This run uses the IHP SG13G2 PDK with a modified .lib file. The gates' delay, capacitance and power values were changed, so the results differ from those of the original IHP SG13G2. The other PDK files (.lef, .gds, wire RC) are unchanged.

## src/rtl/pipe_io_pkg.sv

```systemverilog
// -----------------------------------------------------------------------------
// pipe_io_pkg
//   Shared definitions for the pipe-out capture path: the scheduler state
//   encoding and the default geometry of the capture memory.  The capture
//   memory and pipe readout blocks take their data width from here as well.
// -----------------------------------------------------------------------------
package pipe_io_pkg;

   typedef enum logic [1:0] {
      IDLE    = 2'd0,
      CAPTURE = 2'd1,
      FULL    = 2'd2
   } sched_state_e;

   localparam int PIPE_DEPTH  = 1024;
   localparam int PIPE_ADDR_W = 10;
   localparam int PIPE_DATA_W = 32;

endpackage

```

## src/rtl/pipe_capture_sched_rr_arbiter.sv

```systemverilog
// -----------------------------------------------------------------------------
// rr_arbiter
//   Purely combinational round-robin picker.  The winner is the first set
//   request bit at or after ptr_i, wrapping modulo NUM_CH.
//
//   req_i       : per-channel request
//   ptr_i       : highest-priority channel this cycle
//   enable_i    : when low, no grant is issued
//   grant_o     : one-hot grant
//   grant_idx_o : index of the granted channel (0 when none)
//   any_grant_o : a grant was issued
// -----------------------------------------------------------------------------
module rr_arbiter #(
   parameter int NUM_CH = 4,
   parameter int CH_W   = 2
) (
   input  logic [NUM_CH-1:0] req_i,
   input  logic [CH_W-1:0]   ptr_i,
   input  logic              enable_i,
   output logic [NUM_CH-1:0] grant_o,
   output logic [CH_W-1:0]   grant_idx_o,
   output logic              any_grant_o
);

   always_comb begin
      logic [CH_W-1:0] cand;
      logic            found;
      grant_o     = '0;
      grant_idx_o = '0;
      found       = 1'b0;
      cand        = '0;
      for (int i = 0; i < NUM_CH; i++) begin
         cand = CH_W'((int'(ptr_i) + i) % NUM_CH);
         if (enable_i && !found && req_i[cand]) begin
            found         = 1'b1;
            grant_o[cand] = 1'b1;
            grant_idx_o   = cand;
         end
      end
      any_grant_o = found;
   end

endmodule

```

## src/rtl/pipe_capture_sched.sv

```systemverilog
// -----------------------------------------------------------------------------
// pipe_capture_sched
//   Shares the capture memory write port between NUM_CH sample sources.
//   arm starts a capture; requesting channels are served round-robin with a
//   programmable idle gap (decim) after each write.  When DEPTH samples have
//   been written capture_full rises and the block waits in FULL until the
//   readout side pulses readout_done.
//
//   Optional build macro: PIPE_SCHED_DROP_CNT_EN adds drop_cnt, a saturating
//   count of CAPTURE cycles in which some requester went unserved.
//
//   Ports
//     test_clk, reset1      : clock, async active-high reset
//     arm                   : start capture (level, sampled each cycle)
//     decim                 : idle cycles after each write
//     readout_done          : buffer fully read (already synchronised)
//     ch_valid / ch_ready   : per-channel request / one-hot grant.  A sample
//                             transfers in any cycle where ch_valid[i] and
//                             ch_ready[i] are both high; ch_ready never
//                             depends on anything latched from an earlier
//                             request, so dropping ch_valid withdraws it.
//     ch_data               : channel i sample at [i*DATA_W +: DATA_W]
//     mem_we/addr/wdata/tag : registered write port, one cycle after grant
//     capture_full          : buffer filled, readout may start
//     busy                  : state is CAPTURE or FULL
//     dbg_state             : current scheduler state
//     drop_cnt              : (optional) unserved-request cycles
// -----------------------------------------------------------------------------
module pipe_capture_sched
   import pipe_io_pkg::*;
#(
   parameter int NUM_CH = 4,
   parameter int DATA_W = PIPE_DATA_W,
   parameter int DEPTH  = PIPE_DEPTH,
   parameter int ADDR_W = PIPE_ADDR_W,
   parameter int CH_W   = 2
) (
   input  logic                     test_clk,
   input  logic                     reset1,
   input  logic                     arm,
   input  logic [15:0]              decim,
   input  logic                     readout_done,
   input  logic [NUM_CH-1:0]        ch_valid,
   input  logic [NUM_CH*DATA_W-1:0] ch_data,
   output logic [NUM_CH-1:0]        ch_ready,
   output logic                     mem_we,
   output logic [ADDR_W-1:0]        mem_addr,
   output logic [DATA_W-1:0]        mem_wdata,
   output logic [CH_W-1:0]          mem_tag,
   output logic                     capture_full,
   output logic                     busy,
   output logic [1:0]               dbg_state
`ifdef PIPE_SCHED_DROP_CNT_EN
   , output logic [15:0]            drop_cnt
`endif
);

   localparam logic [ADDR_W:0] LAST_IDX = (ADDR_W+1)'(DEPTH - 1);

   sched_state_e    state_q, state_d;
   logic [ADDR_W:0] wr_cnt_q, wr_cnt_d;   // one extra bit so DEPTH never aliases to 0
   logic [15:0]     gap_cnt_q, gap_cnt_d;
   logic [CH_W-1:0] rr_ptr_q, rr_ptr_d;
   logic            mem_we_q, mem_we_d;
   logic [ADDR_W-1:0] mem_addr_q, mem_addr_d;
   logic [DATA_W-1:0] mem_wdata_q, mem_wdata_d;
   logic [CH_W-1:0] mem_tag_q, mem_tag_d;
   logic            full_q, full_d;
   logic            busy_q;
   logic            start_cap;            // entering CAPTURE this cycle

   logic [NUM_CH-1:0] grant;
   logic [CH_W-1:0]   grant_idx;
   logic              any_grant;
   logic [DATA_W-1:0] win_data;

   rr_arbiter #(.NUM_CH(NUM_CH), .CH_W(CH_W)) u_arb (
      .req_i       (ch_valid),
      .ptr_i       (rr_ptr_q),
      .enable_i    ((state_q == CAPTURE) && (gap_cnt_q == 16'd0)),
      .grant_o     (grant),
      .grant_idx_o (grant_idx),
      .any_grant_o (any_grant)
   );

   assign ch_ready = grant;

   always_comb begin
      win_data = '0;
      for (int i = 0; i < NUM_CH; i++) begin
         if (grant[i]) win_data = ch_data[i*DATA_W +: DATA_W];
      end
   end

   always_comb begin
      state_d     = state_q;
      wr_cnt_d    = wr_cnt_q;
      gap_cnt_d   = gap_cnt_q;
      rr_ptr_d    = rr_ptr_q;
      mem_we_d    = 1'b0;
      mem_addr_d  = mem_addr_q;
      mem_wdata_d = mem_wdata_q;
      mem_tag_d   = mem_tag_q;
      full_d      = full_q;
      start_cap   = 1'b0;
      case (state_q)
         IDLE: begin
            if (arm) begin
               state_d   = CAPTURE;
               wr_cnt_d  = '0;
               gap_cnt_d = '0;
               start_cap = 1'b1;
            end
         end
         CAPTURE: begin
            if (any_grant) begin
               mem_we_d    = 1'b1;
               mem_addr_d  = wr_cnt_q[ADDR_W-1:0];
               mem_wdata_d = win_data;
               mem_tag_d   = grant_idx;
               wr_cnt_d    = wr_cnt_q + 1'b1;
               gap_cnt_d   = decim;
               rr_ptr_d    = (grant_idx == CH_W'(NUM_CH - 1)) ? '0 : grant_idx + 1'b1;
               // capture_full rises together with the last write strobe
               if (wr_cnt_q == LAST_IDX) begin
                  state_d = FULL;
                  full_d  = 1'b1;
               end
            end else if (gap_cnt_q != 16'd0) begin
               gap_cnt_d = gap_cnt_q - 16'd1;
            end
         end
         FULL: begin
            if (readout_done) begin
               full_d = 1'b0;
               if (arm) begin
                  state_d   = CAPTURE;
                  wr_cnt_d  = '0;
                  gap_cnt_d = '0;
                  start_cap = 1'b1;
               end else begin
                  state_d = IDLE;
               end
            end
         end
         default: state_d = IDLE;
      endcase
   end

   always_ff @(posedge test_clk or posedge reset1) begin
      if (reset1) begin
         state_q     <= IDLE;
         wr_cnt_q    <= '0;
         gap_cnt_q   <= '0;
         rr_ptr_q    <= '0;
         mem_we_q    <= 1'b0;
         mem_addr_q  <= '0;
         mem_wdata_q <= '0;
         mem_tag_q   <= '0;
         full_q      <= 1'b0;
         busy_q      <= 1'b0;
      end else begin
         state_q     <= state_d;
         wr_cnt_q    <= wr_cnt_d;
         gap_cnt_q   <= gap_cnt_d;
         rr_ptr_q    <= rr_ptr_d;
         mem_we_q    <= mem_we_d;
         mem_addr_q  <= mem_addr_d;
         mem_wdata_q <= mem_wdata_d;
         mem_tag_q   <= mem_tag_d;
         full_q      <= full_d;
         busy_q      <= (state_d != IDLE);
      end
   end

   assign mem_we       = mem_we_q;
   assign mem_addr     = mem_addr_q;
   assign mem_wdata    = mem_wdata_q;
   assign mem_tag      = mem_tag_q;
   assign capture_full = full_q;
   assign busy         = busy_q;
   assign dbg_state    = state_q;

`ifdef PIPE_SCHED_DROP_CNT_EN
   logic [15:0] drop_cnt_q;
   // a cycle counts once if any requester is left without a grant
   wire drop_hit = (state_q == CAPTURE) && ((ch_valid & ~grant) != '0);

   always_ff @(posedge test_clk or posedge reset1) begin
      if (reset1) begin
         drop_cnt_q <= '0;
      end else if (start_cap) begin
         drop_cnt_q <= '0;
      end else if (drop_hit && (drop_cnt_q != 16'hFFFF)) begin
         drop_cnt_q <= drop_cnt_q + 16'd1;
      end
   end

   assign drop_cnt = drop_cnt_q;
`else
   // start_cap only feeds the optional drop counter
   logic unused_start;
   assign unused_start = start_cap;
`endif

endmodule

```

## config.mk

```make
export PLATFORM = ihp-sg13g2
export DESIGN_NAME = pipe_capture_sched
export DESIGN_NICKNAME = d
export VERILOG_FILES = /design/src/rtl/pipe_io_pkg.sv /design/src/rtl/pipe_capture_sched_rr_arbiter.sv /design/src/rtl/pipe_capture_sched.sv
export SDC_FILE = /design/constraint.sdc
export NUM_CORES = 1
export LEC_CHECK = 0
export BUFFER_PORTS_ARGS = -buffer_cell sg13g2_buf_1
export CAP_MARGIN = 20
export CELL_PAD_IN_SITES_DETAIL_PLACEMENT = 1
export CELL_PAD_IN_SITES_GLOBAL_PLACEMENT = 1
export CORE_MARGIN = 18
export CORE_UTILIZATION = 35
export CTS_CLUSTER_SIZE = 5
export DETAILED_ROUTE_END_ITERATION = 6
export HOLD_SLACK_MARGIN = 0.06
export LIB_FILES = /design/modified/sg13g2_stdcell_typ_1p20V_25C.lib
export PLACE_DENSITY = 0.76
export SETUP_SLACK_MARGIN = 0.1
export SYNTH_ARGS = -nofsm -noshare
export SYNTH_HDL_FRONTEND = slang
export SYNTH_SLANG_ARGS = --single-unit
```

## constraint.sdc

```tcl
create_clock -name test_clk -period 2.33 [get_ports test_clk]
set_input_delay 0.233 -clock test_clk [delete_from_list [all_inputs] [get_ports test_clk]]
set_output_delay 0.233 -clock test_clk [all_outputs]
set_load 0.02 [all_outputs]
```

## ihp-sg13g2_excerpts/config.mk

```make
# Some lines of ihp-sg13g2/config.mk
# A value set with ?= is a default, which the design's own settings replace.
export DONT_USE_CELLS += \
sg13g2_lgcp_1 \
sg13g2_sighold \
sg13g2_slgcp_1 \
sg13g2_dfrbp_2
export IO_PLACER_V ?= Metal2
export IO_PLACER_H ?= Metal3
export MIN_ROUTING_LAYER    ?= Metal2
export MAX_ROUTING_LAYER    ?= Metal5
```

## ihp-sg13g2_excerpts/tech.lef

```lef
# Some lines of ihp-sg13g2/lef/sg13g2_tech.lef
LAYER Metal2
  TYPE ROUTING ;
  DIRECTION VERTICAL ;
  PITCH 0.48 ;
  WIDTH 0.20 ;
END Metal2
LAYER Metal3
  TYPE ROUTING ;
  DIRECTION HORIZONTAL ;
  PITCH 0.42 ;
  WIDTH 0.20 ;
END Metal3
LAYER Metal4
  TYPE ROUTING ;
  DIRECTION VERTICAL ;
  PITCH 0.48 ;
  WIDTH 0.20 ;
END Metal4
LAYER Metal5
  TYPE ROUTING ;
  DIRECTION HORIZONTAL ;
  PITCH 0.42 ;
  WIDTH 0.20 ;
END Metal5
# Some lines of ihp-sg13g2/lef/sg13g2_stdcell.lef
SITE CoreSite
  CLASS CORE ;
  SIZE 0.48 BY 3.78 ;
END CoreSite
```

## ihp-sg13g2_excerpts/setRC.tcl

```tcl
# Some lines of ihp-sg13g2/setRC.tcl
# kohm/um and pF/um, for estimates until the routed wires are extracted.
set_layer_rc -layer Metal2 -resistance 2.53519E-03 -capacitance 1.69121E-04
set_layer_rc -layer Metal3 -resistance 1.54329E-03 -capacitance 1.82832E-04
set_layer_rc -layer Metal4 -resistance 6.31424E-04 -capacitance 1.66454E-04
set_layer_rc -layer Metal5 -resistance 6.84051E-04 -capacitance 8.57431E-05
set_wire_rc -signal -resistance 2.07259E-03 -capacitance 1.73072E-04
set_wire_rc -clock -resistance 2.48603E-03 -capacitance 1.44812E-04
```

## ihp-sg13g2_excerpts/modified/cells.lib

```liberty
/* Modified .lib (not the original IHP SG13G2 values) */
/* An excerpt, not the whole library; the values are the modified ones that the flow read. It holds,
   for a selection of cell families, the type with the most instances after synthesis of the first
   run. It also covers part of the worst setup path after layout of the first run. Some of that
   path's arcs have their delay table, with only the index points near the path's slews and loads.
   Further tables are examples, with their first few index points only. Everything else is left out.
   */
/* /design/modified/sg13g2_stdcell_typ_1p20V_25C.lib (modified) */
library (sg13g2_stdcell_typ_1p20V_25C) {
  delay_model : table_lookup;
  capacitive_load_unit (1,pf);
  leakage_power_unit : "1pW";
  time_unit : "1ns";
  voltage_unit : "1V";
  input_threshold_pct_fall : 50;
  input_threshold_pct_rise : 50;
  nom_voltage : 1.2;
  output_threshold_pct_fall : 50;
  output_threshold_pct_rise : 50;
  slew_lower_threshold_pct_fall : 20;
  slew_lower_threshold_pct_rise : 20;
  slew_upper_threshold_pct_fall : 80;
  slew_upper_threshold_pct_rise : 80;
  power_lut_template (POWER_7x7ds1) {
    variable_1 : input_transition_time;
    variable_2 : total_output_net_capacitance;
  }
  lu_table_template (TIMING_DELAY_7x7ds1) {
    variable_1 : input_net_transition;
    variable_2 : total_output_net_capacitance;
  }
  power_lut_template (passive_POWER_7x1ds1) {
    variable_1 : input_transition_time;
  }
  cell (sg13g2_a22oi_1) {
    area : 10.8486;
    cell_leakage_power : 90.2623;
    pin (Y) {
      direction : "output";
      function : "!((A1*A2)+(B1*B2))";
      timing () {
        related_pin : "A1";
        timing_sense : negative_unate;
        timing_type : combinational;
        cell_rise (TIMING_DELAY_7x7ds1) {
          index_1 ("0.0186, 0.0966");
          index_2 ("0.001, 0.0234, 0.039");
          values ( \
            "0.0308229, 0.105763, 0.157172", \
            "0.046756, 0.124748, 0.176369" \
          );
        }
      }
      internal_power () {
        related_pin : "B2";
        rise_power (POWER_7x7ds1) {
          index_1 ("0.0186, 0.0966");
          index_2 ("0.001, 0.0234, 0.039");
          values ( \
            "0.00270429, 0.00295965, 0.00294732", \
            "0.00242755, 0.00272335, 0.00278649" \
          );
        }
      }
    }
    pin (A1) {
      direction : "input";
      capacitance : 0.00294843;
    }
    pin (A2) {
      direction : "input";
      capacitance : 0.00294091;
    }
    pin (B1) {
      direction : "input";
      capacitance : 0.00288598;
    }
    pin (B2) {
      direction : "input";
      capacitance : 0.00286462;
    }
  }
  cell (sg13g2_and2_1) {
    area : 9.072;
    cell_leakage_power : 108.712;
    pin (X) {
      direction : "output";
      function : "(A*B)";
      timing () {
        related_pin : "A";
        timing_sense : positive_unate;
        timing_type : combinational;
        cell_rise (TIMING_DELAY_7x7ds1) {
          index_1 ("0.0186, 0.0966");
          index_2 ("0.001, 0.0234, 0.039");
          values ( \
            "0.0464082, 0.0945574, 0.125149", \
            "0.068941, 0.117772, 0.14831" \
          );
        }
      }
    }
    pin (A) {
      direction : "input";
      capacitance : 0.0019832;
    }
    pin (B) {
      direction : "input";
      capacitance : 0.00197817;
    }
  }
  cell (sg13g2_buf_1) {
    area : 7.2576;
    cell_leakage_power : 81.6346;
    pin (X) {
      direction : "output";
      function : "A";
      timing () {
        related_pin : "A";
        timing_sense : positive_unate;
        timing_type : combinational;
        cell_rise (TIMING_DELAY_7x7ds1) {
          index_1 ("0.3294, 0.6408");
          index_2 ("0.0234, 0.039, 0.0648");
          values ( \
            "0.17838, 0.216644, 0.279661", \
            "0.219127, 0.257063, 0.320001" \
          );
        }
      }
    }
    pin (A) {
      direction : "input";
      capacitance : 0.00167491;
    }
  }
  cell (sg13g2_dfrbpq_1) {
    area : 48.9888;
    cell_leakage_power : 306.31;
    pin (Q) {
      direction : "output";
      function : "IQ";
      timing () {
        related_pin : "CLK";
        timing_sense : non_unate;
        timing_type : rising_edge;
        cell_fall (TIMING_DELAY_7x7ds1) {
          index_1 ("0.0186, 0.0966");
          index_2 ("0.001, 0.0234, 0.039");
          values ( \
            "0.126514, 0.171477, 0.199859", \
            "0.157353, 0.202419, 0.230914" \
          );
        }
      }
    }
    pin (CLK) {
      direction : "input";
      capacitance : 0.00249271;
      internal_power () {
        rise_power (passive_POWER_7x1ds1) {
          index_1 ("0.0186, 0.0966");
          values ( \
            "0.0079537, 0.00767556" \
          );
        }
      }
    }
    pin (D) {
      direction : "input";
      capacitance : 0.00127766;
    }
    pin (RESET_B) {
      direction : "input";
      capacitance : 0.00457799;
    }
    ff (IQ,IQN) {
      clear : "RESET_B'";
      clocked_on : "CLK";
      next_state : "D";
    }
  }
  cell (sg13g2_inv_1) {
    area : 5.4432;
    cell_leakage_power : 34.0217;
    pin (Y) {
      direction : "output";
      function : "!(A)";
      timing () {
        related_pin : "A";
        timing_sense : negative_unate;
        timing_type : combinational;
        cell_rise (TIMING_DELAY_7x7ds1) {
          index_1 ("0.0186, 0.0966, 0.174");
          index_2 ("0.001, 0.0234");
          values ( \
            "0.0146009, 0.0602768", \
            "0.0282817, 0.0904391", \
            "0.0351161, 0.114331" \
          );
        }
      }
    }
    pin (A) {
      direction : "input";
      capacitance : 0.00298215;
    }
  }
  cell (sg13g2_mux2_1) {
    area : 18.144;
    cell_leakage_power : 179.827;
    pin (X) {
      direction : "output";
      function : "(!S*A0)+(S*A1)";
      timing () {
        related_pin : "A0";
        timing_sense : positive_unate;
        timing_type : combinational;
        cell_rise (TIMING_DELAY_7x7ds1) {
          index_1 ("0.0186, 0.0966, 0.174");
          index_2 ("0.001, 0.0234");
          values ( \
            "0.0552114, 0.104564", \
            "0.0800298, 0.129615", \
            "0.0969185, 0.147128" \
          );
        }
      }
    }
    pin (A0) {
      direction : "input";
      capacitance : 0.00236347;
    }
    pin (A1) {
      direction : "input";
      capacitance : 0.00245192;
    }
    pin (S) {
      direction : "input";
      capacitance : 0.00429276;
    }
  }
  cell (sg13g2_nand2_1) {
    area : 7.2576;
    cell_leakage_power : 55.247;
    pin (Y) {
      direction : "output";
      function : "!(A*B)";
    }
    pin (A) {
      direction : "input";
      capacitance : 0.00268391;
    }
    pin (B) {
      direction : "input";
      capacitance : 0.00276965;
    }
  }
  cell (sg13g2_nand2b_1) {
    area : 9.072;
    pin (Y) {
      direction : "output";
      function : "!(!A_N*B)";
      timing () {
        related_pin : "A_N";
        timing_sense : positive_unate;
        timing_type : combinational;
        cell_fall (TIMING_DELAY_7x7ds1) {
          index_1 ("0.0186, 0.0966");
          index_2 ("0.0234, 0.039, 0.0648");
          values ( \
            "0.141231, 0.198261, 0.292401", \
            "0.170423, 0.227591, 0.321838" \
          );
        }
      }
    }
    pin (A_N) {
      direction : "input";
      capacitance : 0.00208523;
    }
    pin (B) {
      direction : "input";
      capacitance : 0.00281359;
    }
  }
  cell (sg13g2_nand3_1) {
    area : 9.072;
    pin (Y) {
      direction : "output";
      function : "!(A*B*C)";
      timing () {
        related_pin : "C";
        timing_sense : negative_unate;
        timing_type : combinational;
        cell_fall (TIMING_DELAY_7x7ds1) {
          index_1 ("0.0966, 0.174, 0.3294");
          index_2 ("0.0234, 0.039");
          values ( \
            "0.199149, 0.2823", \
            "0.222663, 0.306909", \
            "0.262932, 0.352031" \
          );
        }
      }
    }
    pin (A) {
      direction : "input";
      capacitance : 0.00267819;
    }
    pin (B) {
      direction : "input";
      capacitance : 0.00279883;
    }
    pin (C) {
      direction : "input";
      capacitance : 0.00277063;
    }
  }
  cell (sg13g2_nor2_1) {
    area : 7.2576;
    cell_leakage_power : 70.485;
    pin (Y) {
      direction : "output";
      function : "!(A+B)";
    }
    pin (A) {
      direction : "input";
      capacitance : 0.00322312;
    }
    pin (B) {
      direction : "input";
      capacitance : 0.0030942;
    }
  }
  cell (sg13g2_nor4_2) {
    area : 21.7728;
    pin (Y) {
      direction : "output";
      function : "!(A+B+C+D)";
      timing () {
        related_pin : "D";
        timing_sense : negative_unate;
        timing_type : combinational;
        cell_rise (TIMING_DELAY_7x7ds1) {
          index_1 ("0.0966, 0.174, 0.3294, 0.6408");
          index_2 ("0.001, 0.0468, 0.078");
          values ( \
            "0.0536531, 0.226629, 0.341593", \
            "0.0647342, 0.243558, 0.35841", \
            "0.0802336, 0.279242, 0.394776", \
            "0.102983, 0.34304, 0.467063" \
          );
        }
      }
    }
    pin (A) {
      direction : "input";
      capacitance : 0.00610441;
    }
    pin (B) {
      direction : "input";
      capacitance : 0.00606019;
    }
    pin (C) {
      direction : "input";
      capacitance : 0.00601238;
    }
    pin (D) {
      direction : "input";
      capacitance : 0.00586601;
    }
  }
  cell (sg13g2_o21ai_1) {
    area : 9.072;
    cell_leakage_power : 74.7176;
    pin (Y) {
      direction : "output";
      function : "!((A1+A2)*B1)";
      timing () {
        related_pin : "A1";
        timing_sense : negative_unate;
        timing_type : combinational;
        cell_fall (TIMING_DELAY_7x7ds1) {
          index_1 ("0.0966, 0.174");
          index_2 ("0.001, 0.0234");
          values ( \
            "0.0593019, 0.14301", \
            "0.0728077, 0.167101" \
          );
        }
      }
      timing () {
        related_pin : "A2";
        timing_sense : negative_unate;
        timing_type : combinational;
        cell_rise (TIMING_DELAY_7x7ds1) {
          index_1 ("0.174, 0.3294, 0.6408");
          index_2 ("0.039, 0.0648, 0.108");
          values ( \
            "0.319915, 0.463714, 0.704139", \
            "0.377483, 0.523271, 0.763561", \
            "0.478226, 0.637838, 0.885435" \
          );
        }
      }
      internal_power () {
        related_pin : "B1";
        rise_power (POWER_7x7ds1) {
          index_1 ("0.0186, 0.0966");
          index_2 ("0.001, 0.0234");
          values ( \
            "0.000966638, 0.00125977", \
            "0.000879099, 0.00112505" \
          );
        }
      }
    }
    pin (A1) {
      direction : "input";
      capacitance : 0.00380985;
    }
    pin (A2) {
      direction : "input";
      capacitance : 0.00377488;
    }
    pin (B1) {
      direction : "input";
      capacitance : 0.00362688;
    }
  }
  cell (sg13g2_or4_1) {
    area : 14.5152;
    cell_leakage_power : 106.734;
    pin (X) {
      direction : "output";
      function : "(A+B+C+D)";
      timing () {
        related_pin : "A";
        timing_sense : positive_unate;
        timing_type : combinational;
        cell_rise (TIMING_DELAY_7x7ds1) {
          index_1 ("0.0186, 0.0966, 0.174");
          index_2 ("0.001, 0.0234, 0.039");
          values ( \
            "0.039179, 0.0795708, 0.105198", \
            "0.0641654, 0.104468, 0.130104", \
            "0.0814314, 0.122451, 0.147993" \
          );
        }
      }
    }
    pin (A) {
      direction : "input";
      capacitance : 0.00194089;
    }
    pin (B) {
      direction : "input";
      capacitance : 0.00187286;
    }
    pin (C) {
      direction : "input";
      capacitance : 0.00184829;
    }
    pin (D) {
      direction : "input";
      capacitance : 0.00178672;
    }
  }
  cell (sg13g2_xor2_1) {
    area : 14.5152;
    cell_leakage_power : 114.587;
    pin (X) {
      direction : "output";
      function : "(A^B)";
      timing () {
        related_pin : "A";
        timing_sense : non_unate;
        timing_type : combinational;
        cell_rise (TIMING_DELAY_7x7ds1) {
          index_1 ("0.0186, 0.0966");
          index_2 ("0.001, 0.0234");
          values ( \
            "0.0399338, 0.129654", \
            "0.0593909, 0.152162" \
          );
        }
      }
    }
    pin (A) {
      direction : "input";
      capacitance : 0.00540055;
    }
    pin (B) {
      direction : "input";
      capacitance : 0.00482747;
    }
  }
}
```

(results with the modified .lib)
# Cells and area after synthesis of the first run, for the excerpt's cell types
[synth_cell_usage] lib_cell="o21ai_1" n=94 area_um2=852.8
[synth_cell_usage] lib_cell="dfrbpq_1" n=78 area_um2=3821.1
[synth_cell_usage] lib_cell="and2_1" n=34 area_um2=308.4
[synth_cell_usage] lib_cell="a22oi_1" n=33 area_um2=358.0
[synth_cell_usage] lib_cell="nand2_1" n=32 area_um2=232.2
[synth_cell_usage] lib_cell="nor2_1" n=29 area_um2=210.5
[synth_cell_usage] lib_cell="nand3_1" n=26 area_um2=235.9
[synth_cell_usage] lib_cell="buf_1" n=19 area_um2=137.9
[synth_cell_usage] lib_cell="mux2_1" n=18 area_um2=326.6
[synth_cell_usage] lib_cell="inv_1" n=14 area_um2=76.2
[synth_cell_usage] lib_cell="nand2b_1" n=3 area_um2=27.2
[synth_cell_usage] lib_cell="nor4_2" n=1 area_um2=21.8
[synth_cell_usage] lib_cell="or4_1" n=1 area_um2=14.5
[synth_cell_usage] lib_cell="xor2_1" n=1 area_um2=14.5
[synth_cell_usage] lib_cell="other types (16)" n=118 area_um2=1433.4
[synth_cell_usage] lib_cell="total" n=501 area_um2=8071.0

# Cell delays on the worst setup path of the routed design of the first run
# Extracted parasitics: loads include the wires, and delays are computed at the effective capacitance, not at the whole load.
[layout_launch] path_type="register to register" launch_clock_arrival_ns=0.2237
[layout_arcs] lib_cell="dfrbpq_1" pins="CLK->Q" edge_in_out="rise->fall" input_wire_delay_ns=0.0000 input_transition_ns=0.0222 load_cap_pF=0.0061 arc_delay_ns=0.1381
[layout_arcs] lib_cell="nand2b_1" pins="A_N->Y" edge_in_out="fall->fall" input_wire_delay_ns=0.0000 input_transition_ns=0.0230 load_cap_pF=0.0385 arc_delay_ns=0.1979
[layout_arcs] lib_cell="nor4_2" pins="D->Y" edge_in_out="fall->rise" input_wire_delay_ns=0.0004 input_transition_ns=0.2011 load_cap_pF=0.0118 arc_delay_ns=0.1104
[layout_arcs] lib_cell="nand3_1" pins="C->Y" edge_in_out="rise->fall" input_wire_delay_ns=0.0001 input_transition_ns=0.1076 load_cap_pF=0.0342 arc_delay_ns=0.2600
[layout_arcs] lib_cell="o21ai_1" pins="A2->Y" edge_in_out="fall->rise" input_wire_delay_ns=0.0002 input_transition_ns=0.2633 load_cap_pF=0.0485 arc_delay_ns=0.4055
[layout_arcs] lib_cell="buf_1" pins="A->X" edge_in_out="rise->rise" input_wire_delay_ns=0.0007 input_transition_ns=0.4087 load_cap_pF=0.0414 arc_delay_ns=0.2325
[layout_arcs] lib_cell="o21ai_1" pins="A1->Y" edge_in_out="rise->fall" input_wire_delay_ns=0.0006 input_transition_ns=0.1541 load_cap_pF=0.0075 arc_delay_ns=0.0959
[layout_arcs] lib_cell="o21ai_1" pins="B1->Y" edge_in_out="fall->rise" input_wire_delay_ns=0.0001 input_transition_ns=0.0603 load_cap_pF=0.0030 arc_delay_ns=0.0377
[layout_capture] arrival_time_ns=1.7037 required_time_ns=2.4482 path_slack_ns=0.7445

(results with the modified .lib)
==> results.json, run 1 <==
{
  "fill_cells": 1618,
  "cts_tree": "built",
  "fin_setup_tns_ps": 0,
  "arrival_ps": 1700,
  "overflow": 0,
  "min_period_ps": 1590,
  "synthDistinctLibCells": 30,
  "antenna_cells": 0,
  "final_cell_mix": "buf_1 (260), o21ai_1 (94), dfrbpq_1 (78)",
  "slew_violations": 0,
  "synth_comb_area_leader": "compound AO/OA/AOI/OAI gates",
  "dpl-instance-area_mm2": 0.00935,
  "ys_top_cells_by_area": "dfrbpq_1 (47%), o21ai_1 (11%), a221oi_1 (4.5%), a22oi_1 (4.4%), mux2_1 (4.0%)",
  "area_growth_pct": 25.5,
  "io_pins": 205,
  "clock_latency_ps": 230,
  "post_cts_resized": 0,
  "cts_root_buf": "buf_8",
  "slew_headroom": 0.837,
  "worstSetupEndpointType": "flop",
  "grt_usage": 0.0910,
  "fmax_ghz": 0.631,
  "cts_buffers": 17,
  "critPathSlowestCell": "o21ai_1",
  "ys_seq_area_frac": 0.473,
  "clk_path_buf_depth": 2,
  "vias": 4601,
  "postCtsSetupBuffers": 0,
  "syn_area_per_cell_um2": 16.1,
  "skew_ps": 8.32,
  "place_inst": 707,
  "min_period_over_period": 0.680,
  "synth_nets": 653,
  "crit_chain": "nand2b_1, nor4_2, nand3_1, o21ai_1, buf_1, o21ai_1, o21ai_1",
  "fp.dieH_um": 188,
  "drt_iter0_markers": 347,
  "final_common_cell": "buf_1",
  "netlist_area_mm2": 0.00807,
  "synth-compound-area-share": 0.225,
  "cts_sinks": 78,
  "die-area_mm2": 0.0353,
  "grt_pass1_vias": 4917,
  "violations": "fanout limit",
  "syn_inst": 501,
  "dr.pass1.iters": 4,
  "leakage_uw": 0.526,
  "drc": 0,
  "initial_core_util": 0.362,
  "final_cell_area_mm2": 0.0101,
  "antenna_left": 0,
  "taps": 0,
  "yosysWarnings": 1,
  "cp.required_ps": 2450,
  "cp_common_cell": "o21ai_1",
  "total_power_uw": 3870,
  "cp_max_fo": 8,
  "ys_seq_elements": 78,
  "avgRoutedWirePerCell_um": 33.2,
  "grt_first_pass_wirelength_um": 36300,
  "rsz0062_at_grt": "false",
  "antenna_found_initial": 0,
  "drive_gt1_frac": 0.0317,
  "drv_cap": 0,
  "synth.mux.area_fraction": 0.0405,
  "instances_no_fill": 726,
  "synth_top_area_frac": 0.473,
  "power_density_mw_per_mm2": 382,
  "rows": 39,
  "drt-total-wl_um": 24100,
  "coreArea_mm2": 0.0223,
  "synth_top_area_cell": "dfrbpq_1",
  "final_nets": 878,
  "status": "complete, but fails checks",
  "hold_viol_final": 0,
  "synthSimpleGateAreaFrac": 0.173,
  "place_congestion": 0.659,
  "hold_ws_ps": 164,
  "hold_path_class": "primary input to flop",
  "worstMarginPinSlew_ps": 409,
  "clk_pin_slew_ps": 20,
  "setup_viol": 0,
  "ir_drop_mv": 3.87,
  "holdBufCountCts": 0,
  "drv_fanout": 1,
  "portBuffers": 204,
  "max_stage_delay_ps": 410,
  "synthXorXnorAreaFrac": 0.00180,
  "ctsHtreeMaxLevel": 4,
  "path_class": "flop to flop",
  "dpl.hpwl_um": 20100,
  "fp.dieW_um": 188,
  "cp-start-kind": "flop",
  "avgViaCountPerCell": 6.34,
  "grt_max_degree": 17
}
## worst max-delay path, delay by kind of cell (launching register included)
family / cells / cell delay [ps]
flip-flops: 1 / 140
AO/OA/AOI/OAI: 3 / 550
buffers and inverters: 1 / 230
AND/OR/NAND/NOR: 3 / 570
## sequential cells by signal (all words and copies together) (netlist names)
signal	count
busy	1
capture_full	1
dbg_state	2
gap_cnt_q	16
mem_addr	10
mem_tag	2
mem_wdata	32
mem_we	1
rr_ptr_q	2
wr_cnt_q	11
## metrics by stage
step | setup WS [ps] | utilization
after global placement | 803 | 0.419
after CTS | 745 | 0.454
final | 745 | 0.454
after detailed placement | 685 | 0.419
after floorplan | 1090 | -
after global routing | 590 | 0.454
## synth_stat cells, drive strengths merged
cell type / number
mux2: 18
nand4: 1
a21oi: 20
and2: 34
nand2: 32
nand2b: 3
a22oi: 33
xor2: 1
nand3: 26
buf: 54
a21o: 5
o21ai: 94
nor2: 30
a221oi: 25
nor3: 11
and4: 2
or4: 1
dfrbpq: 78
inv: 15
nor2b: 7
nor4: 4
and3: 4
nand3b: 3
## area by class of cell
class / instances / area (um2) / share of cell area
Clock buffer: 19 / 778 / 0.0769
Inverter: 15 / 87.1 / 0.00860
Sequential cell: 78 / 3820 / 0.377
Timing Repair Buffer: 260 / 1890 / 0.186
Multi-Input combinational cell: 354 / 3550 / 0.351
## routing by layer
| layer | track usage | wire, um | vias to the layer above | share of wire |
|---|---|---|---|---|
| Metal2 | 0.223 | 12200 | 2198 | 0.50 |
| Metal3 | 0.149 | 11500 | 86 | 0.48 |
| Metal5 | 0 | 0 | - | 0 |
| Metal1 | - | - | 2317 | - |
| Metal4 | 0 | 457 | 0 | 0.019 |
## power breakdown
part | switching, uW | internal (uW) | total [uW]
Combinational | 742 | 314 | 1060
Clock | 386 | 576 | 962
Sequential | 161 | 1690 | 1850
Total | 1290 | 2580 | 3870
## path summary, 6_finish.rpt
check | slack, ps | cells past startpoint | endpoint | start
worst min register to register | 220 | 2 | capture_full | capture_full
worst min-delay path | 160 | 3 | mem_wdata[11] | ch_data[11]
min in group asynchronous | 240 | 2 | mem_wdata[24] | reset1
worst max-delay path | 740 | 7 | gap_cnt_q[6] | dbg_state[1]
max in group asynchronous | 1470 | 5 | gap_cnt_q[2] | reset1
worst max register to register | 740 | 7 | gap_cnt_q[6] | dbg_state[1]
## logic make-up after synthesis
group	Yosys count
AOI/OAI and AO/OA	177
xor gates and xnor gates	1
buffers and inverters	69
DFF	78
muxes	18
and+or+nand+nor	158
No activity file was read; power rests on OpenSTA's default activity.
==> run 2: changes to the inputs <==
==> constraint.sdc (replaced) <==
create_clock -name test_clk -period 1.5 [get_ports test_clk]
set_input_delay 0.15 -clock test_clk [delete_from_list [all_inputs] [get_ports test_clk]]
set_output_delay 0.15 -clock test_clk [all_outputs]
set_load 0.02 [all_outputs]
(results with the modified .lib)
==> run 2 against run 1 <==
The flow still finishes with violations (fanout limit); sequential cell count unchanged; sequential share of layout area fell by 0.35 points; register-to-register slack worse by 520 ps; total power increased by 57%; clock power up 55%; worst setup slack got worse by 570 ps; combinational power grew 58%; global-route usage about the same; critical path type is now flop to output port; largest cell class unchanged; largest power group unchanged.
==> results.json, run 2 (same netlist as run 1, synthesis figures left out) <==
{
  "r2r_cells": 9,
  "io_pins": 205,
  "drv_cap": 0,
  "utilization": 0.459,
  "leakage_uw": 0.526,
  "antenna_cells": 0,
  "cp-start-kind": "flop",
  "grt_first_pass_wirelength_um": 36300,
  "drc": 0,
  "grt_max_degree": 17,
  "hold_depth": 3,
  "die-area_mm2": 0.0353,
  "final_nets": 885,
  "drt-total-wl_um": 24100,
  "dr.pass1.iters": 4,
  "largest_reg_flops": 32,
  "rows": 39,
  "hold_path_class": "primary input to flop",
  "crit_path_start": "rr_ptr_q[1]",
  "cp.required_ps": 1350,
  "overflow": 0,
  "power_density_mw_per_mm2": 592,
  "status": "complete, but fails checks",
  "dpl.hpwl_um": 19900,
  "ir_drop_mv": 6.63,
  "coreArea_mm2": 0.0223,
  "cts_tree": "built",
  "avgRoutedWirePerCell_um": 32.8,
  "clk_pin_slew_ps": 20,
  "clock_latency_ps": 220,
  "cts_sinks": 78,
  "fill_cells": 1601,
  "violations": "fanout limit",
  "fp.dieW_um": 188,
  "hold_ws_ps": 71.3,
  "metal3_usage": 0.153,
  "grt_usage": 0.0908,
  "antenna_found_initial": 0,
  "gr-usage-metal2": 0.216,
  "slew_violations": 0,
  "cts_buffers": 17,
  "clk_path_buf_depth": 2,
  "min_period_over_period": 0.882,
  "place_congestion": 0.641,
  "taps": 0,
  "portBuffers": 204,
  "ctsHtreeMaxLevel": 4,
  "drt_iter0_markers": 274,
  "max_stage_delay_ps": 180,
  "final_cell_mix": "buf_1 (261), o21ai_1 (94), dfrbpq_1 (78)",
  "grt_pass1_vias": 4957,
  "avgViaCountPerCell": 6.32,
  "gr-max-usage-layer": "Metal2",
  "crit_chain": "buf_1, o21ai_1, nand2_1, a21oi_2, and2_2, buf_2, buf_1",
  "critPathSlowestCell": "dfrbpq_1",
  "use_metal4": 0.00125,
  "fp.dieH_um": 188,
  "rsz0062_at_grt": "false",
  "cp_common_cell": "buf_1",
  "hold_viol_final": 0,
  "worstMarginPinSlew_ps": 282,
  "min_period_ps": 1320,
  "fin_setup_tns_ps": 0,
  "cts_root_buf": "buf_8",
  "setup_viol": 0,
  "holdCritStartpoint": "ch_data[17]",
  "vias": 4636,
  "slew_headroom": 0.888,
  "arrival_ps": 1170,
  "final_common_cell": "buf_1",
  "path_class": "flop to output port",
  "worstSetupEndpointType": "output port",
  "drv_fanout": 1,
  "fmax_ghz": 0.756,
  "skew_ps": 8.30,
  "r2r_start": "gap_cnt_q[7]",
  "area_growth_pct": 26.6,
  "initial_core_util": 0.362,
  "cp_max_fo": 8,
  "antenna_left": 0,
  "drive_gt1_frac": 0.0464
}
==> run 2: timing repair <==
item | CTS | global route
setup buffers | 0 | 0
resized for setup | 2 | 5
endpoints found under the setup margin | 2 | 2
hold endpoints to repair | 1 | 0
hold buffers | 1 | 0
==> run 2: final timing paths <==
path / endpoint / slack (ps)
max in group asynchronous: mem_wdata[8] / 860
worst min register to register: capture_full / 220
worst max register to register: mem_wdata[5] / 220
worst min-delay path: mem_wdata[17] / 70
min in group asynchronous: mem_addr[7] / 170
worst max-delay path: ch_ready[1] / 180
==> run 2: report_power, final <==
part	switching, uW	internal, uW
clock	597	895
sequential	256	2620
combinational	1180	499
==> run 2: metrics by stage <==
stage | power (uW) | area, um2 | setup WS (ps) | std cells
floorplan | 3930 | 8070 | 340 | 501
global placement | 4450 | 9400 | 262 | 713
detailed placement | 4550 | 9400 | 225 | 713
CTS | 6080 | 10200 | 108 | 733
global route | 6420 | 10200 | 101 | 733
finish | 6060 | 10200 | 176 | 733
==> run 2: area by class of cell <==
type	instances	area [um2]	area share
Sequential cell	78	3820	0.374
Inverter	15	87.1	0.00852
Multi-Input combinational cell	354	3580	0.350
Clock buffer	19	778	0.0761
Timing Repair Buffer	267	1960	0.191
==> run 2: worst max-delay path: cells and delay by family (launching register included) <==
family / cells / cell delay, ps
compound gates: 2 / 190
buf+inv: 3 / 360
flops: 1 / 180
simple gates: 2 / 220
==> run 2: routing by layer <==
metal   vias to the layer above  wire length [um]
Metal1                     2338                 -
Metal2                     2192             11900
Metal3                      104             11500
Metal4                        2               675
Metal5                        -                 6
==> run 3: changes to the inputs <==
--- a/config.mk
+++ b/config.mk
@@ -6,7 +6,7 @@
 export NUM_CORES = 1
 export LEC_CHECK = 0
 export BUFFER_PORTS_ARGS = -buffer_cell sg13g2_buf_1
-export CAP_MARGIN = 20
+export CAP_MARGIN = 0
 export CELL_PAD_IN_SITES_DETAIL_PLACEMENT = 1
 export CELL_PAD_IN_SITES_GLOBAL_PLACEMENT = 1
 export CORE_MARGIN = 18
==> constraint.sdc (replaced) <==
create_clock -name test_clk -period 1.7 [get_ports test_clk]
set_input_delay 0.17 -clock test_clk [delete_from_list [all_inputs] [get_ports test_clk]]
set_output_delay 0.17 -clock test_clk [all_outputs]
set_load 0.02 [all_outputs]
(results with the modified .lib)
==> run 3 against run 2 <==
The flow still finishes with violations (fanout limit); non-clock buffer count shrank 4; clock power shrank 12%; via count shrank 1.8%; largest cell class unchanged; cell area shrank 0.60%.
==> results.json, run 3 (same netlist as run 1, synthesis figures left out) <==
{
  "crit_chain": "buf_1, o21ai_1, nand3b_1, a21oi_1, buf_2, and2_1, buf_1",
  "worstSetupEndpointType": "output port",
  "critPathSlowestCell": "a21oi_1",
  "rsz0062_at_grt": "false",
  "ir_drop_mv": 3.59,
  "drv_cap": 0,
  "antenna_left": 0,
  "cts_sinks": 78,
  "fill_cells": 1599,
  "avgViaCountPerCell": 6.24,
  "hold_path_class": "primary input to flop",
  "io_pins": 205,
  "skew_ps": 8.45,
  "clk_pin_slew_ps": 20,
  "area_growth_pct": 25.9,
  "max_stage_delay_ps": 190,
  "fin_setup_tns_ps": 0,
  "drive_gt1_frac": 0.0398,
  "drt_iter0_markers": 328,
  "drc": 0,
  "slew_headroom": 0.885,
  "portBuffers": 204,
  "rows": 39,
  "grt_first_pass_wirelength_um": 36300,
  "grt_pass1_vias": 4938,
  "fp.dieH_um": 188,
  "fmax_ghz": 0.724,
  "post_cts_resized": 0,
  "coreArea_mm2": 0.0223,
  "cp-start-kind": "flop",
  "power.share.clock": 0.248,
  "drt-total-wl_um": 23800,
  "power_density_mw_per_mm2": 522,
  "comb_power_share": 0.277,
  "avgRoutedWirePerCell_um": 32.7,
  "worstMarginPinSlew_ps": 288,
  "worstPathBufferInverterCount": 3,
  "setup_viol": 0,
  "slew_violations": 0,
  "p_int_uw": 3540,
  "initial_core_util": 0.362,
  "overflow": 0,
  "utilization": 0.456,
  "drv_fanout": 1,
  "clk_path_buf_depth": 2,
  "violations": "fanout limit",
  "final_cell_mix": "buf_1 (257), o21ai_1 (94), dfrbpq_1 (78)",
  "p_seq_frac": 0.476,
  "antenna_cells": 0,
  "cp_max_fo": 8,
  "vias": 4552,
  "p_sw_uw": 1770,
  "cp_common_cell": "buf_1",
  "place_congestion": 0.648,
  "die-area_mm2": 0.0353,
  "leakage_uw": 0.530,
  "postCtsSetupBuffers": 0,
  "final_common_cell": "buf_1",
  "cp.required_ps": 1530,
  "path_class": "flop to output port",
  "crit_family": "buffers and inverters",
  "antenna_found_initial": 0,
  "ctsHtreeMaxLevel": 4,
  "cts_root_buf": "buf_8",
  "min_period_over_period": 0.812,
  "final_nets": 881,
  "netSwitchingFraction": 0.333,
  "cts_buffers": 17,
  "arrival_ps": 1210,
  "cts_tree": "built",
  "status": "complete, but fails checks",
  "fp.dieW_um": 188,
  "dr.pass1.iters": 4,
  "hold_viol_final": 0,
  "grt_usage": 0.0906,
  "dpl.hpwl_um": 19900,
  "taps": 0,
  "holdBufCountCts": 0,
  "min_period_ps": 1380,
  "largest_reg_flops": 32,
  "grt_max_degree": 17,
  "clock_latency_ps": 220
}
run 3: final cells by class:
type                            count  area [um2]  share of cell area
Inverter                           15        87.1             0.00857
Multi-Input combinational cell    354        3550               0.350
Timing Repair Buffer              263        1920               0.189
Clock buffer                       19         778              0.0766
Sequential cell                    78        3820               0.376
run 3: metal layers:
metal   up-vias  global-route usage  routed length [um]
Metal1     2319                   -                   -
Metal2     2126               0.219               12100
Metal3      103               0.150               11300
Metal4        4             0.00138                 472
Metal5        -                   0                  30
run 3: per-stage QoR:
stage                     hold WS [ps]  area (um2)  total power [uW]  setup WS (ps)  cells
after detailed placement           214        9380              4000            340    710
after CTS                         82.1       10200              5350            301    729
after floorplan                    219        8070              3470            520    501
after global routing              71.2       10200              5650            186    729
after global placement             210        9380              3920            420    710
final                             98.2       10200              5310            319    729
run 3: final timing paths:
kind                                   start             to  slack [ps]  cells past startpoint
worst max register to register  gap_cnt_q[4]    wr_cnt_q[5]         340                      9
max in group asynchronous             reset1   dbg_state[1]         970                      5
worst min-delay path             ch_data[17]  mem_wdata[17]         100                      3
worst min register to register  capture_full   capture_full         220                      2
min in group asynchronous             reset1         mem_we         150                      2
worst max-delay path             rr_ptr_q[1]    ch_ready[2]         320                      7
run 3: worst reg2reg max path: cells and delay by family (launching register included):
kind	cells	stage delay (ps)
compound gates	3	160
simple gates	3	480
buf+inv	3	450
flops	1	160
run 3: power groups by stage:
stage,combinational [uW],clock [uW],sequential (uW)
floorplan,820,0,2650
global placement,1410,0,2510
CTS,1470,1350,2530
global route,1650,1420,2580
detailed placement,1460,0,2530
finish,1470,1310,2530
